This design was run with a modified .lib file in place of the original IHP SG13G2 PDK's. Gate delays, capacitances and power were changed (see the excerpt below), so these are not the results of the original IHP SG13G2. The PDK's .lef, .gds and wire RC files are unchanged.

### config.mk
export PLATFORM = ihp-sg13g2
export DESIGN_NAME = pl_fetch_pc
export DESIGN_NICKNAME = d
export VERILOG_FILES = /design/src/rtl/pl_pkg.sv /design/src/rtl/pl_next_pc_sel.sv /design/src/rtl/pl_fetch_pc.sv
export SDC_FILE = /design/constraint.sdc
export NUM_CORES = 1
export LEC_CHECK = 0
export ABC_AREA = 1
export ABC_CLOCK_PERIOD_IN_PS = 1100
export BUFFER_PORTS_ARGS = -buffer_cell sg13g2_buf_4
export CORE_UTILIZATION = 48
export DETAILED_ROUTE_END_ITERATION = 10
export HOLD_SLACK_MARGIN = 0.06
export LIB_FILES = /design/modified/sg13g2_stdcell_typ_1p20V_25C.lib
export PLACE_DENSITY = 0.79
export SLEW_MARGIN = 0
export SYNTH_ARGS = -nofsm -noshare
export SYNTH_HDL_FRONTEND = slang
export SYNTH_SLANG_ARGS = --single-unit
export TNS_END_PERCENT = 10
### constraint.sdc
create_clock -name clk -period 1.1 [get_ports clk]
set_input_delay 0.11 -clock clk [delete_from_list [all_inputs] [get_ports clk]]
set_output_delay 0.11 -clock clk [all_outputs]
set_load 0.1 [all_outputs]
### src/rtl/pl_pkg.sv
// pl_pkg: shared fetch-state encoding and instruction-format constants for the pipeline front end.
package pl_pkg;

    typedef enum logic [1:0] {
        ST_BOOT  = 2'd0,
        ST_RUN   = 2'd1,
        ST_STALL = 2'd2,
        ST_HALT  = 2'd3
    } fetch_state_t;

    localparam int INSTR_WID = 16;
    localparam int OPC_WID = 5;
    localparam logic [OPC_WID-1:0] OPC_HALT = 5'b11111;

    function automatic logic [OPC_WID-1:0] opcode_of(input logic [INSTR_WID-1:0] instr);
        return instr[INSTR_WID-1 -: OPC_WID];
    endfunction

endpackage

### src/rtl/pl_next_pc_sel.sv
// pl_next_pc_sel: combinational next-PC / next-state priority mux (redirects, stall, halt, increment).
module pl_next_pc_sel
    import pl_pkg::*;
#(
    parameter int PROG_CTR_WID = 10,
    parameter logic [OPC_WID-1:0] HALT_OPCODE = OPC_HALT
) (
    input  fetch_state_t            state,
    input  logic                    stall,
    input  logic                    branch_taken,
    input  logic [PROG_CTR_WID-1:0] branch_target,
    input  logic                    jump,
    input  logic [PROG_CTR_WID-1:0] jump_target,
    input  logic [PROG_CTR_WID-1:0] pc,
    input  logic [OPC_WID-1:0]      opcode,
    output logic [PROG_CTR_WID-1:0] next_pc,
    output fetch_state_t            next_state,
    output logic                    squash,
    output logic                    wrap
);

    logic halt_hit;

    assign halt_hit = (state == ST_RUN) && (opcode == HALT_OPCODE);

    // EX branch beats ID jump (older instruction); any redirect overrides a stall or halt.
    // BOOT and the STALL exit cycle hold the PC so the held word is presented once more.
    always_comb begin
        next_pc    = pc;
        next_state = state;
        squash     = 1'b0;
        wrap       = 1'b0;
        if (branch_taken) begin
            next_pc    = branch_target;
            next_state = ST_RUN;
            squash     = 1'b1;
        end else if (jump) begin
            next_pc    = jump_target;
            next_state = ST_RUN;
            squash     = 1'b1;
        end else if (stall) begin
            next_state = ST_STALL;
        end else if (state == ST_HALT) begin
            next_state = ST_HALT;
        end else if (state != ST_RUN) begin
            next_state = ST_RUN;
        end else if (halt_hit) begin
            next_state = ST_HALT;
        end else begin
            next_pc = pc + PROG_CTR_WID'(1);
            wrap    = &pc;
        end
    end

endmodule

### src/rtl/pl_fetch_pc.sv
// pl_fetch_pc: PC register and fetch control feeding IF/ID; FETCH_PERF_CNT_EN adds saturating perf counters.
module pl_fetch_pc
    import pl_pkg::*;
#(
    parameter int PROG_CTR_WID = 10,
    parameter logic [PROG_CTR_WID-1:0] RESET_PC = '0,
    parameter logic [OPC_WID-1:0] HALT_OPCODE = OPC_HALT
) (
    input  logic                    clk,
    input  logic                    rst,
    input  logic                    stall_in,
    input  logic                    branch_taken_EX,
    input  logic [PROG_CTR_WID-1:0] branch_target_EX,
    input  logic                    jump_ID,
    input  logic [PROG_CTR_WID-1:0] jump_target_ID,
    input  logic [INSTR_WID-1:0]    instr_mem_out,
    output logic [PROG_CTR_WID-1:0] instr_mem_addr,
    output logic                    fetch_valid,
    output logic                    squash_IF,
    output logic                    halted,
    output logic                    pc_wrap
`ifdef FETCH_PERF_CNT_EN
    ,
    output logic [31:0]             perf_fetch_cnt,
    output logic [15:0]             perf_redirect_cnt,
    output logic [15:0]             perf_stall_cnt
`endif
);

    fetch_state_t            state;
    fetch_state_t            next_state;
    logic [PROG_CTR_WID-1:0] next_pc;
    logic                    sel_squash;
    logic                    sel_wrap;
    logic                    unused_instr_bits;

    assign unused_instr_bits = ^instr_mem_out[INSTR_WID-OPC_WID-1:0];

    pl_next_pc_sel #(
        .PROG_CTR_WID (PROG_CTR_WID),
        .HALT_OPCODE  (HALT_OPCODE)
    ) u_sel (
        .state         (state),
        .stall         (stall_in),
        .branch_taken  (branch_taken_EX),
        .branch_target (branch_target_EX),
        .jump          (jump_ID),
        .jump_target   (jump_target_ID),
        .pc            (instr_mem_addr),
        .opcode        (opcode_of(instr_mem_out)),
        .next_pc       (next_pc),
        .next_state    (next_state),
        .squash        (sel_squash),
        .wrap          (sel_wrap)
    );

    // PC, fetch state and registered status outputs; fetch_valid is frozen while stalled.
    always_ff @(posedge clk) begin
        if (rst) begin
            instr_mem_addr <= RESET_PC;
            state          <= ST_BOOT;
            fetch_valid    <= 1'b0;
            squash_IF      <= 1'b0;
            halted         <= 1'b0;
            pc_wrap        <= 1'b0;
        end else begin
            instr_mem_addr <= next_pc;
            state          <= next_state;
            fetch_valid    <= (next_state == ST_STALL) ? fetch_valid : (next_state == ST_RUN);
            squash_IF      <= sel_squash;
            halted         <= next_state == ST_HALT;
            pc_wrap        <= sel_wrap;
        end
    end

`ifdef FETCH_PERF_CNT_EN
    // Saturating event counters sampled from the registered fetch status.
    always_ff @(posedge clk) begin
        if (rst) begin
            perf_fetch_cnt    <= '0;
            perf_redirect_cnt <= '0;
            perf_stall_cnt    <= '0;
        end else begin
            if (fetch_valid && !stall_in && !(&perf_fetch_cnt))
                perf_fetch_cnt <= perf_fetch_cnt + 32'd1;
            if (squash_IF && !(&perf_redirect_cnt))
                perf_redirect_cnt <= perf_redirect_cnt + 16'd1;
            if (state == ST_STALL && !(&perf_stall_cnt))
                perf_stall_cnt <= perf_stall_cnt + 16'd1;
        end
    end
`endif

endmodule

### ihp-sg13g2_excerpts/config.mk
# Excerpt of ihp-sg13g2/config.mk
# The design's config.mk overrides what is set with ?=.
export DONT_USE_CELLS += \
sg13g2_lgcp_1 \
sg13g2_sighold \
sg13g2_slgcp_1 \
sg13g2_dfrbp_2
export IO_PLACER_V ?= Metal2
export IO_PLACER_H ?= Metal3
export MIN_ROUTING_LAYER    ?= Metal2
export MAX_ROUTING_LAYER    ?= Metal5
### ihp-sg13g2_excerpts/tech.lef
# Excerpt of ihp-sg13g2/lef/sg13g2_tech.lef
LAYER Metal1
  TYPE ROUTING ;
  DIRECTION HORIZONTAL ;
  PITCH 0.42 ;
  WIDTH 0.16 ;
END Metal1
LAYER Metal2
  TYPE ROUTING ;
  DIRECTION VERTICAL ;
  PITCH 0.48 ;
  WIDTH 0.20 ;
END Metal2
LAYER Metal3
  TYPE ROUTING ;
  DIRECTION HORIZONTAL ;
  PITCH 0.42 ;
  WIDTH 0.20 ;
END Metal3
LAYER Metal4
  TYPE ROUTING ;
  DIRECTION VERTICAL ;
  PITCH 0.48 ;
  WIDTH 0.20 ;
END Metal4
LAYER Metal5
  TYPE ROUTING ;
  DIRECTION HORIZONTAL ;
  PITCH 0.42 ;
  WIDTH 0.20 ;
END Metal5
# Excerpt of ihp-sg13g2/lef/sg13g2_stdcell.lef
SITE CoreSite
  CLASS CORE ;
  SIZE 0.48 BY 3.78 ;
END CoreSite
### ihp-sg13g2_excerpts/setRC.tcl
# Excerpt of ihp-sg13g2/setRC.tcl
# Resistance in kohm and capacitance in pF, per um of wire. Final timing uses extracted values instead.
set_layer_rc -layer Metal2 -resistance 2.53519E-03 -capacitance 1.69121E-04
set_layer_rc -layer Metal3 -resistance 1.54329E-03 -capacitance 1.82832E-04
set_layer_rc -layer Metal4 -resistance 6.31424E-04 -capacitance 1.66454E-04
set_layer_rc -layer Metal5 -resistance 6.84051E-04 -capacitance 8.57431E-05
set_wire_rc -signal -resistance 2.07259E-03 -capacitance 1.73072E-04
set_wire_rc -clock -resistance 2.48603E-03 -capacitance 1.44812E-04
### ihp-sg13g2_excerpts/modified/cells.lib
/* modified .lib: these are not the original PDK's values */
/* Excerpt of the modified library that the flow read. Cells: for some kinds of gate, the type with
   the most total area after synthesis. It also covers part of the worst setup path after layout.
   Some of that path's arcs have their delay table, with only the index points near the path's slews
   and loads. Of an arc's conditions, only those that set its delay on the path are kept. The other
   tables are samples, cut to their first index points. Other cells, attributes and tables are
   omitted. */
/* /design/modified/sg13g2_stdcell_typ_1p20V_25C.lib (modified) */
library (sg13g2_stdcell_typ_1p20V_25C) {
  delay_model : table_lookup;
  capacitive_load_unit (1,pf);
  leakage_power_unit : "1pW";
  time_unit : "1ns";
  voltage_unit : "1V";
  input_threshold_pct_fall : 50;
  input_threshold_pct_rise : 50;
  nom_voltage : 1.2;
  output_threshold_pct_fall : 50;
  output_threshold_pct_rise : 50;
  slew_lower_threshold_pct_fall : 20;
  slew_lower_threshold_pct_rise : 20;
  slew_upper_threshold_pct_fall : 80;
  slew_upper_threshold_pct_rise : 80;
  power_lut_template (POWER_7x7ds1) {
    variable_1 : input_transition_time;
    variable_2 : total_output_net_capacitance;
  }
  lu_table_template (TIMING_DELAY_7x7ds1) {
    variable_1 : input_net_transition;
    variable_2 : total_output_net_capacitance;
  }
  power_lut_template (passive_POWER_7x1ds1) {
    variable_1 : input_transition_time;
  }
  cell (sg13g2_a21o_1) {
    area : 12.7008;
    pin (X) {
      direction : "output";
      function : "((A1*A2)+B1)";
      timing () {
        related_pin : "B1";
        timing_sense : positive_unate;
        timing_type : combinational;
        when : "(A1 * !A2)";
        cell_rise (TIMING_DELAY_7x7ds1) {
          index_1 ("0.0186, 0.0966, 0.174");
          index_2 ("0.001, 0.0234, 0.039");
          values ( \
            "0.0581833, 0.1311, 0.178699", \
            "0.0956435, 0.170277, 0.218024", \
            "0.11902, 0.19622, 0.243988" \
          );
        }
      }
    }
    pin (A1) {
      direction : "input";
      capacitance : 0.00217406;
      rise_capacitance : 0.00216798;
      fall_capacitance : 0.00218015;
    }
    pin (A2) {
      direction : "input";
      capacitance : 0.00224587;
      rise_capacitance : 0.00228111;
      fall_capacitance : 0.00221062;
    }
    pin (B1) {
      direction : "input";
      capacitance : 0.0021053;
      rise_capacitance : 0.00215677;
      fall_capacitance : 0.00205385;
    }
  }
  cell (sg13g2_a21oi_1) {
    area : 9.072;
    cell_leakage_power : 206.059;
    pin (Y) {
      direction : "output";
      function : "!((A1*A2)+B1)";
    }
    pin (A1) {
      direction : "input";
      capacitance : 0.00241114;
      rise_capacitance : 0.00238874;
      fall_capacitance : 0.00243354;
    }
    pin (A2) {
      direction : "input";
      capacitance : 0.00243959;
      rise_capacitance : 0.00247666;
      fall_capacitance : 0.00240253;
    }
    pin (B1) {
      direction : "input";
      capacitance : 0.00230263;
      rise_capacitance : 0.00235904;
      fall_capacitance : 0.00224623;
    }
  }
  cell (sg13g2_buf_1) {
    area : 7.2576;
    cell_leakage_power : 182.023;
    pin (X) {
      direction : "output";
      function : "A";
    }
    pin (A) {
      direction : "input";
      capacitance : 0.00169754;
      rise_capacitance : 0.00171955;
      fall_capacitance : 0.00167554;
    }
  }
  cell (sg13g2_buf_4) {
    area : 14.5152;
    pin (X) {
      direction : "output";
      function : "A";
      timing () {
        related_pin : "A";
        timing_sense : positive_unate;
        timing_type : combinational;
        cell_fall (TIMING_DELAY_7x7ds1) {
          index_1 ("0.0966, 0.174");
          index_2 ("0.001, 0.0936");
          values ( \
            "0.0688931, 0.113888", \
            "0.0859222, 0.132356" \
          );
        }
      }
    }
    pin (A) {
      direction : "input";
      capacitance : 0.00277661;
      rise_capacitance : 0.0028944;
      fall_capacitance : 0.00265883;
    }
  }
  cell (sg13g2_dfrbpq_1) {
    area : 48.9888;
    cell_leakage_power : 1225.24;
    pin (Q) {
      direction : "output";
      function : "IQ";
      timing () {
        related_pin : "CLK";
        timing_sense : non_unate;
        timing_type : rising_edge;
        cell_fall (TIMING_DELAY_7x7ds1) {
          index_1 ("0.0186, 0.0966, 0.174");
          index_2 ("0.001, 0.0234, 0.039");
          values ( \
            "0.146571, 0.198662, 0.231544", \
            "0.182299, 0.23451, 0.267523", \
            "0.206318, 0.258502, 0.291478" \
          );
        }
      }
    }
    pin (CLK) {
      direction : "input";
      capacitance : 0.0025758;
      rise_capacitance : 0.0027615;
      fall_capacitance : 0.00235916;
      internal_power () {
        rise_power (passive_POWER_7x1ds1) {
          index_1 ("0.0186, 0.0966");
          values ( \
            "0.0111573, 0.0107671" \
          );
        }
      }
    }
    pin (D) {
      direction : "input";
      capacitance : 0.00132025;
      rise_capacitance : 0.00131086;
      fall_capacitance : 0.00132964;
    }
    pin (RESET_B) {
      direction : "input";
      capacitance : 0.00473059;
      rise_capacitance : 0.00473983;
      fall_capacitance : 0.00472289;
    }
    ff (IQ,IQN) {
      clear : "RESET_B'";
      clocked_on : "CLK";
      next_state : "D";
    }
  }
  cell (sg13g2_inv_1) {
    area : 5.4432;
    cell_leakage_power : 108.366;
    pin (Y) {
      direction : "output";
      function : "!(A)";
      timing () {
        related_pin : "A";
        timing_sense : negative_unate;
        timing_type : combinational;
        cell_rise (TIMING_DELAY_7x7ds1) {
          index_1 ("0.0186, 0.0966, 0.174");
          index_2 ("0.001, 0.0234");
          values ( \
            "0.0185082, 0.0764072", \
            "0.0358501, 0.114641", \
            "0.0445134, 0.144927" \
          );
        }
      }
      internal_power () {
        related_pin : "A";
        rise_power (POWER_7x7ds1) {
          index_1 ("0.0186, 0.0966, 0.174");
          index_2 ("0.001, 0.0234");
          values ( \
            "0.00133617, 0.00171823", \
            "0.00133577, 0.00150555", \
            "0.00149723, 0.00145653" \
          );
        }
      }
    }
    pin (A) {
      direction : "input";
      capacitance : 0.00226529;
      rise_capacitance : 0.00230617;
      fall_capacitance : 0.00222441;
    }
  }
  cell (sg13g2_nand2_1) {
    area : 7.2576;
    cell_leakage_power : 113.744;
    pin (Y) {
      direction : "output";
      function : "!(A*B)";
    }
    pin (A) {
      direction : "input";
      capacitance : 0.00253962;
      rise_capacitance : 0.00257632;
      fall_capacitance : 0.00250291;
    }
    pin (B) {
      direction : "input";
      capacitance : 0.00262075;
      rise_capacitance : 0.00272451;
      fall_capacitance : 0.00251698;
    }
  }
  cell (sg13g2_nand2_2) {
    area : 10.8864;
    pin (Y) {
      direction : "output";
      function : "!(A*B)";
      timing () {
        related_pin : "A";
        timing_sense : negative_unate;
        timing_type : combinational;
        cell_fall (TIMING_DELAY_7x7ds1) {
          index_1 ("0.0966, 0.174");
          index_2 ("0.001, 0.0468");
          values ( \
            "0.0403913, 0.141005", \
            "0.0501813, 0.17085" \
          );
        }
      }
    }
    pin (A) {
      direction : "input";
      capacitance : 0.00492063;
      rise_capacitance : 0.00500211;
      fall_capacitance : 0.00483915;
    }
    pin (B) {
      direction : "input";
      capacitance : 0.00502755;
      rise_capacitance : 0.00523803;
      fall_capacitance : 0.00481708;
    }
  }
  cell (sg13g2_nor2_1) {
    area : 7.2576;
    cell_leakage_power : 193.212;
    pin (Y) {
      direction : "output";
      function : "!(A+B)";
      timing () {
        related_pin : "B";
        timing_sense : negative_unate;
        timing_type : combinational;
        cell_rise (TIMING_DELAY_7x7ds1) {
          index_1 ("0.0186, 0.0966");
          index_2 ("0.001, 0.0234");
          values ( \
            "0.0343804, 0.162847", \
            "0.0565688, 0.197092" \
          );
        }
      }
    }
    pin (A) {
      direction : "input";
      capacitance : 0.00316231;
      rise_capacitance : 0.00313267;
      fall_capacitance : 0.00319195;
    }
    pin (B) {
      direction : "input";
      capacitance : 0.00303582;
      rise_capacitance : 0.00311248;
      fall_capacitance : 0.00295915;
    }
  }
  cell (sg13g2_o21ai_1) {
    area : 9.072;
    cell_leakage_power : 249.481;
    pin (Y) {
      direction : "output";
      function : "!((A1+A2)*B1)";
      timing () {
        related_pin : "A2";
        timing_sense : negative_unate;
        timing_type : combinational;
        cell_rise (TIMING_DELAY_7x7ds1) {
          index_1 ("0.0186, 0.0966");
          index_2 ("0.001, 0.0234");
          values ( \
            "0.0409387, 0.151455", \
            "0.0615282, 0.176394" \
          );
        }
      }
      internal_power () {
        related_pin : "B1";
        rise_power (POWER_7x7ds1) {
          index_1 ("0.0186, 0.0966, 0.174");
          index_2 ("0.001, 0.0234, 0.039");
          values ( \
            "0.0019678, 0.00256453, 0.00255567", \
            "0.00178959, 0.00229028, 0.00233556", \
            "0.00196188, 0.0021222, 0.00228064" \
          );
        }
      }
    }
    pin (A1) {
      direction : "input";
      capacitance : 0.00296696;
      rise_capacitance : 0.00304848;
      fall_capacitance : 0.00288545;
    }
    pin (A2) {
      direction : "input";
      capacitance : 0.00293973;
      rise_capacitance : 0.00310424;
      fall_capacitance : 0.00277522;
    }
    pin (B1) {
      direction : "input";
      capacitance : 0.00282447;
      rise_capacitance : 0.00290367;
      fall_capacitance : 0.00274528;
    }
  }
  cell (sg13g2_or2_2) {
    area : 10.8864;
    cell_leakage_power : 312.701;
    pin (X) {
      direction : "output";
      function : "(A+B)";
      timing () {
        related_pin : "A";
        timing_sense : positive_unate;
        timing_type : combinational;
        cell_rise (TIMING_DELAY_7x7ds1) {
          index_1 ("0.0186, 0.0966, 0.174");
          index_2 ("0.001, 0.0468");
          values ( \
            "0.0599197, 0.124368", \
            "0.0973098, 0.16245", \
            "0.122852, 0.189921" \
          );
        }
      }
    }
    pin (A) {
      direction : "input";
      capacitance : 0.00260346;
      rise_capacitance : 0.00259103;
      fall_capacitance : 0.00261589;
    }
    pin (B) {
      direction : "input";
      capacitance : 0.00242065;
      rise_capacitance : 0.00247619;
      fall_capacitance : 0.00236509;
    }
  }
  cell (sg13g2_tiehi) {
    area : 7.2576;
    cell_leakage_power : 78.9699;
    pin (L_HI) {
      direction : "output";
      function : "1";
    }
  }
}
Results with the modified .lib:
* The excerpt's cells in the synthesized netlist
** Cells by type
- dfrbpq_1 :: count 16, area 783.8 sq um
- o21ai_1 :: count 29, area 263.1 sq um
- inv_1 :: count 32, area 174.2 sq um
- nand2_1 :: count 23, area 166.9 sq um
- nor2_1 :: count 9, area 65.3 sq um
- a21oi_1 :: count 6, area 54.4 sq um
- nand2_2 :: count 4, area 43.5 sq um
- a21o_1 :: count 3, area 38.1 sq um
- buf_1 :: count 3, area 21.8 sq um
- buf_4 :: count 1, area 14.5 sq um
- or2_2 :: count 1, area 10.9 sq um
- tiehi :: count 1, area 7.3 sq um
- other types (10) :: count 30, area 295.7 sq um
- total :: count 158, area 1939.6 sq um

* Slew, load and delay along the final worst setup path
Extracted parasitics: loads include the wires, and delays are computed at the effective capacitance, not at the whole load.
** Launch
- Kind :: reg2reg
- Launch clock arrival :: 0.1178 ns
** Arc by arc
- dfrbpq_1 :: arc CLK->Q, edges rise->fall, wire delay to the input 0.0000 ns, input transition 0.0346 ns, load capacitance 0.0056 pF, cell delay 0.1645 ns, output arrival 0.2823 ns
- inv_1 :: arc A->Y, edges fall->rise, wire delay to the input 0.0000 ns, input transition 0.0253 ns, load capacitance 0.0031 pF, cell delay 0.0257 ns, output arrival 0.3080 ns
- nand2_1 :: arc A->Y, edges rise->fall, wire delay to the input 0.0000 ns, input transition 0.0196 ns, load capacitance 0.0074 pF, cell delay 0.0476 ns, output arrival 0.3556 ns
- nor2_1 :: arc B->Y, edges fall->rise, wire delay to the input 0.0000 ns, input transition 0.0444 ns, load capacitance 0.0031 pF, cell delay 0.0542 ns, output arrival 0.4098 ns
- nand4_1 :: arc A->Y, edges rise->fall, wire delay to the input 0.0000 ns, input transition 0.0467 ns, load capacitance 0.0080 pF, cell delay 0.1021 ns, output arrival 0.5119 ns
- nand3b_1 :: arc B->Y, edges fall->rise, wire delay to the input 0.0001 ns, input transition 0.1011 ns, load capacitance 0.0283 pF, cell delay 0.1266 ns, output arrival 0.6385 ns
- nand2_2 :: arc A->Y, edges rise->fall, wire delay to the input 0.0007 ns, input transition 0.1118 ns, load capacitance 0.0324 pF, cell delay 0.1138 ns, output arrival 0.7530 ns
- buf_4 :: arc A->X, edges fall->fall, wire delay to the input 0.0002 ns, input transition 0.0991 ns, load capacitance 0.0254 pF, cell delay 0.0812 ns, output arrival 0.8344 ns
- o21ai_1 :: arc A2->Y, edges fall->rise, wire delay to the input 0.0002 ns, input transition 0.0243 ns, load capacitance 0.0061 pF, cell delay 0.0675 ns, output arrival 0.9022 ns
- a21o_1 :: arc B1->X, edges rise->rise, wire delay to the input 0.0001 ns, input transition 0.0662 ns, load capacitance 0.0032 pF, cell delay 0.0883 ns, output arrival 0.9905 ns
- inv_1 :: arc A->Y, edges rise->fall, wire delay to the input 0.0000 ns, input transition 0.0319 ns, load capacitance 0.0029 pF, cell delay 0.0253 ns, output arrival 1.0158 ns
** At the end point
- Arrival time :: 1.0159 ns
- Required time :: 1.1106 ns
- Setup slack :: 0.0948 ns

Results with the modified .lib:
==> summary.md <==
| Metric | Value |
|---|---|
| Ant diodes | 0 |
| DRT iter0 DRCs | 72 |
| Vias in the first global route | 1160 |
| Placer Congestion | 0.479 |
| Unrepaired setup endpoints after global routing | yes |
| Hpwl dp | 3.93 mm |
| Fin Hold WS | 103 ps |
| Max stage delay on crit path | 160 ps |
| Slew Viols, Final | 0 |
| Cell Area, Synth | 1940 sq um |
| Path length in cells of the critical path | 10 |
| Crit path from | state[1] |
| Area contributors post-synth | dfrbpq_1, o21ai_1, inv_1 |
| VDD IR max | 4620 uV |
| Hold crit path type | in -> reg |
| Max Cap Violations | 0 |
| Hold path startpoint | rst |
| Synthesis-stage register bit count | 16 |
| Clock Latency Late Sink | 120 ps |
| Cell count after synthesis | 158 |
| Simple-gate share of the synthesized area | 28.9% |
| Via count | 1179 |
| Crit path cell chain | inv_1 -> nand2_1 -> nor2_1 -> nand4_1 -> nand3b_1 -> nand2_2 -> buf_4 -> o21ai_1 -> a21o_1 -> inv_1 |
| XOR/XNOR share of the synthesized area | 0% |
| Status | completed |
| Crit path required time | 1110 ps |
| Top cell type's share of synthesized area | 40.4% |
| Post-Layout Cell Count | 229 |
| Hold Path Cell Cnt | 2 |
| Top cell by count, worst path | inv_1 |
| TAP cells | 0 |
| # setup viols final | 0 |
| Num CTS Buffers | 5 |
| TritonCTS Sinks | 16 |
| Root buf cell | buf_2 |
| Area growth from synthesis to layout | 43.8% |
| Max-fanout violation count | 0 |
| Num ports | 55 |
| FF-to-FF Start | state[1] |
| Post-synth cell types | 22 |
| Max Fclk | 995 MHz |
| Rows | 16 |
| Top cell type by total area after synthesis | dfrbpq_1 |
| Drt drc | 0 |
| Pwr/cell area | 506 nW/um^2 |
| Die width | 98.6 um |
| LEAKAGE | 127 nW |
| Crit start category | flop |
| Clock Tree Buf Depth | 2 |
| Critical path's slowest cell | dfrbpq_1 |
| Multi-input gate area | 916 sq um |
| Fin util | 73.3% |
| Main combinational cell family by area after synthesis | simple AND/OR/NAND/NOR gates |
| Clock skew | 4.16 ps |
| Core area | 3800 sq um |
| Starting density of the core | 51.0% |
| Worst rel slew slack | 91.8% |
| Clk slew on worst S/H paths | 30 ps |
| GRT overflow | 0 |
| Register Area | 795 sq um |
| Bufs and invs on worst path | 3 |
| CTS tree | built |
| Final period util | 91.4% |
| Compound-Gate Fraction of Synth Area | 18.3% |
| Final net count | 269 |
| Setup slack after layout | 94.7 ps |
| Critical path class | reg -> reg |
| Antenna-violating nets left | 0 |
| Sequential area share after synthesis | 40.4% |
| Fill cell count | 200 |
| Largest net degree at the start of global routing | 9 |
| DP Area | 2700 sq um |
| Hold Violations, Final | 0 |
| Most frequent cell after synthesis | inv_1 |
| Vias per std cell | 5.15 |
| GRT Overall Usage | 7.18% |
| DR pass1 iterations | 4 |
| Area of the die | 9720 sq um |
| Die Ht | 98.6 um |
| Syn Area/Cell | 12.3 sq um |
| Top FF cell, synth | dfrbpq_1 |
| CTS H-tree lvls | 2 |
| Placed Cells | 219 |
| Data arrival, critical path | 1020 ps |
| Initial antenna violation count | 0 |
| WL final | 4.68 mm |
| Commonest cells post-synth | inv_1, o21ai_1, nand2_1 |
| Critical path peak fanout | 8 |
| First-pass GRT wire length | 7.39 mm |
| Clock period minus final worst setup slack | 1010 ps |
| Critical path's top delay family | simple AND/OR/NAND/NOR gates |
| Share of layout cells above drive strength 1 | 29.7% |
| Post-synthesis mux area share | 0% |
| Port bufs | 43 |
| Reg2Reg Depth | 10 |
| Fin area | 2790 sq um |
| Worst setup EP type | flop |
| YS warnings | 1 |
| Worst Tran Pin Value | 205 ps |
| Wire per inst | 20.4 um |
| Worst slack at placement | 71.1 ps |
-- registers in the layout, indices dropped and copies added (netlist names) --
register / cells
halted: 1
fetch_valid: 1
pc_wrap: 1
instr_mem_addr: 10
squash_IF: 1
state: 2
-- routing by layer --
layer / part of all wire, % / track usage (%) / wire length [um] / vias to the layer above
Metal1: - / - / - / 639
Metal2: 55 / 19.9 / 2590 / 504
Metal3: 40 / 10.1 / 1890 / 36
Metal4: 4.3 / 0 / 203 / 0
Metal5: 0 / 0 / 0 / -
-- cell families after synthesis --
family	Yosys count
flip-flops	16
AND/OR/NAND/NOR	64
other	1
buffers and inverters	39
AO/OA/AOI/OAI	38
-- path summary, 6_finish.rpt --
check / slack, ps / to
min reg2reg: 310 / instr_mem_addr[2]
max: 90 / instr_mem_addr[4]
min: 100 / state[0]
max reg2reg: 90 / instr_mem_addr[4]
-- cells in the final DEF, fill, tap and decap left out, drive strengths merged --
cell type,instances
a21o,3
a21oi,6
buf,60
dfrbpq,16
inv,35
nand2,27
nand2b,4
nand3,13
nand3b,1
nand4,3
nor2,11
nor2b,2
nor3,1
nor4,1
o21ai,29
or2,1
tiehi,16
-- per-stage QoR --
stage	TNS [ps]	total power, mW
after floorplan	0	1.09
after global placement	0	1.20
after detailed placement	0	1.21
after CTS	0	1.42
after global routing	-1.76	1.48
final	0	1.41
-- power by group --
group,internal (mW),switching (mW),total [mW]
logic,0.108,0.225,0.333
clock network,0.0870,0.123,0.210
registers,0.845,0.0239,0.868
-- cell type report --
cell class	instances	share of cell area (%)
Timing Repair Buffer	52	25.0
Multi-Input combinational cell	102	32.9
Tie cell	16	4.16
Sequential cell	16	28.5
Clock buffer	8	2.41
Inverter	35	7.03
-- repair_timing --
| action | CTS | global route |
|---|---|---|
| resized for setup | 0 | 1 |
| setup endpoints to repair | 0 | 6 |
| setup buffers | 0 | 2 |
| hold buffers | 0 | 0 |
(Power assumes the default switching activity.)
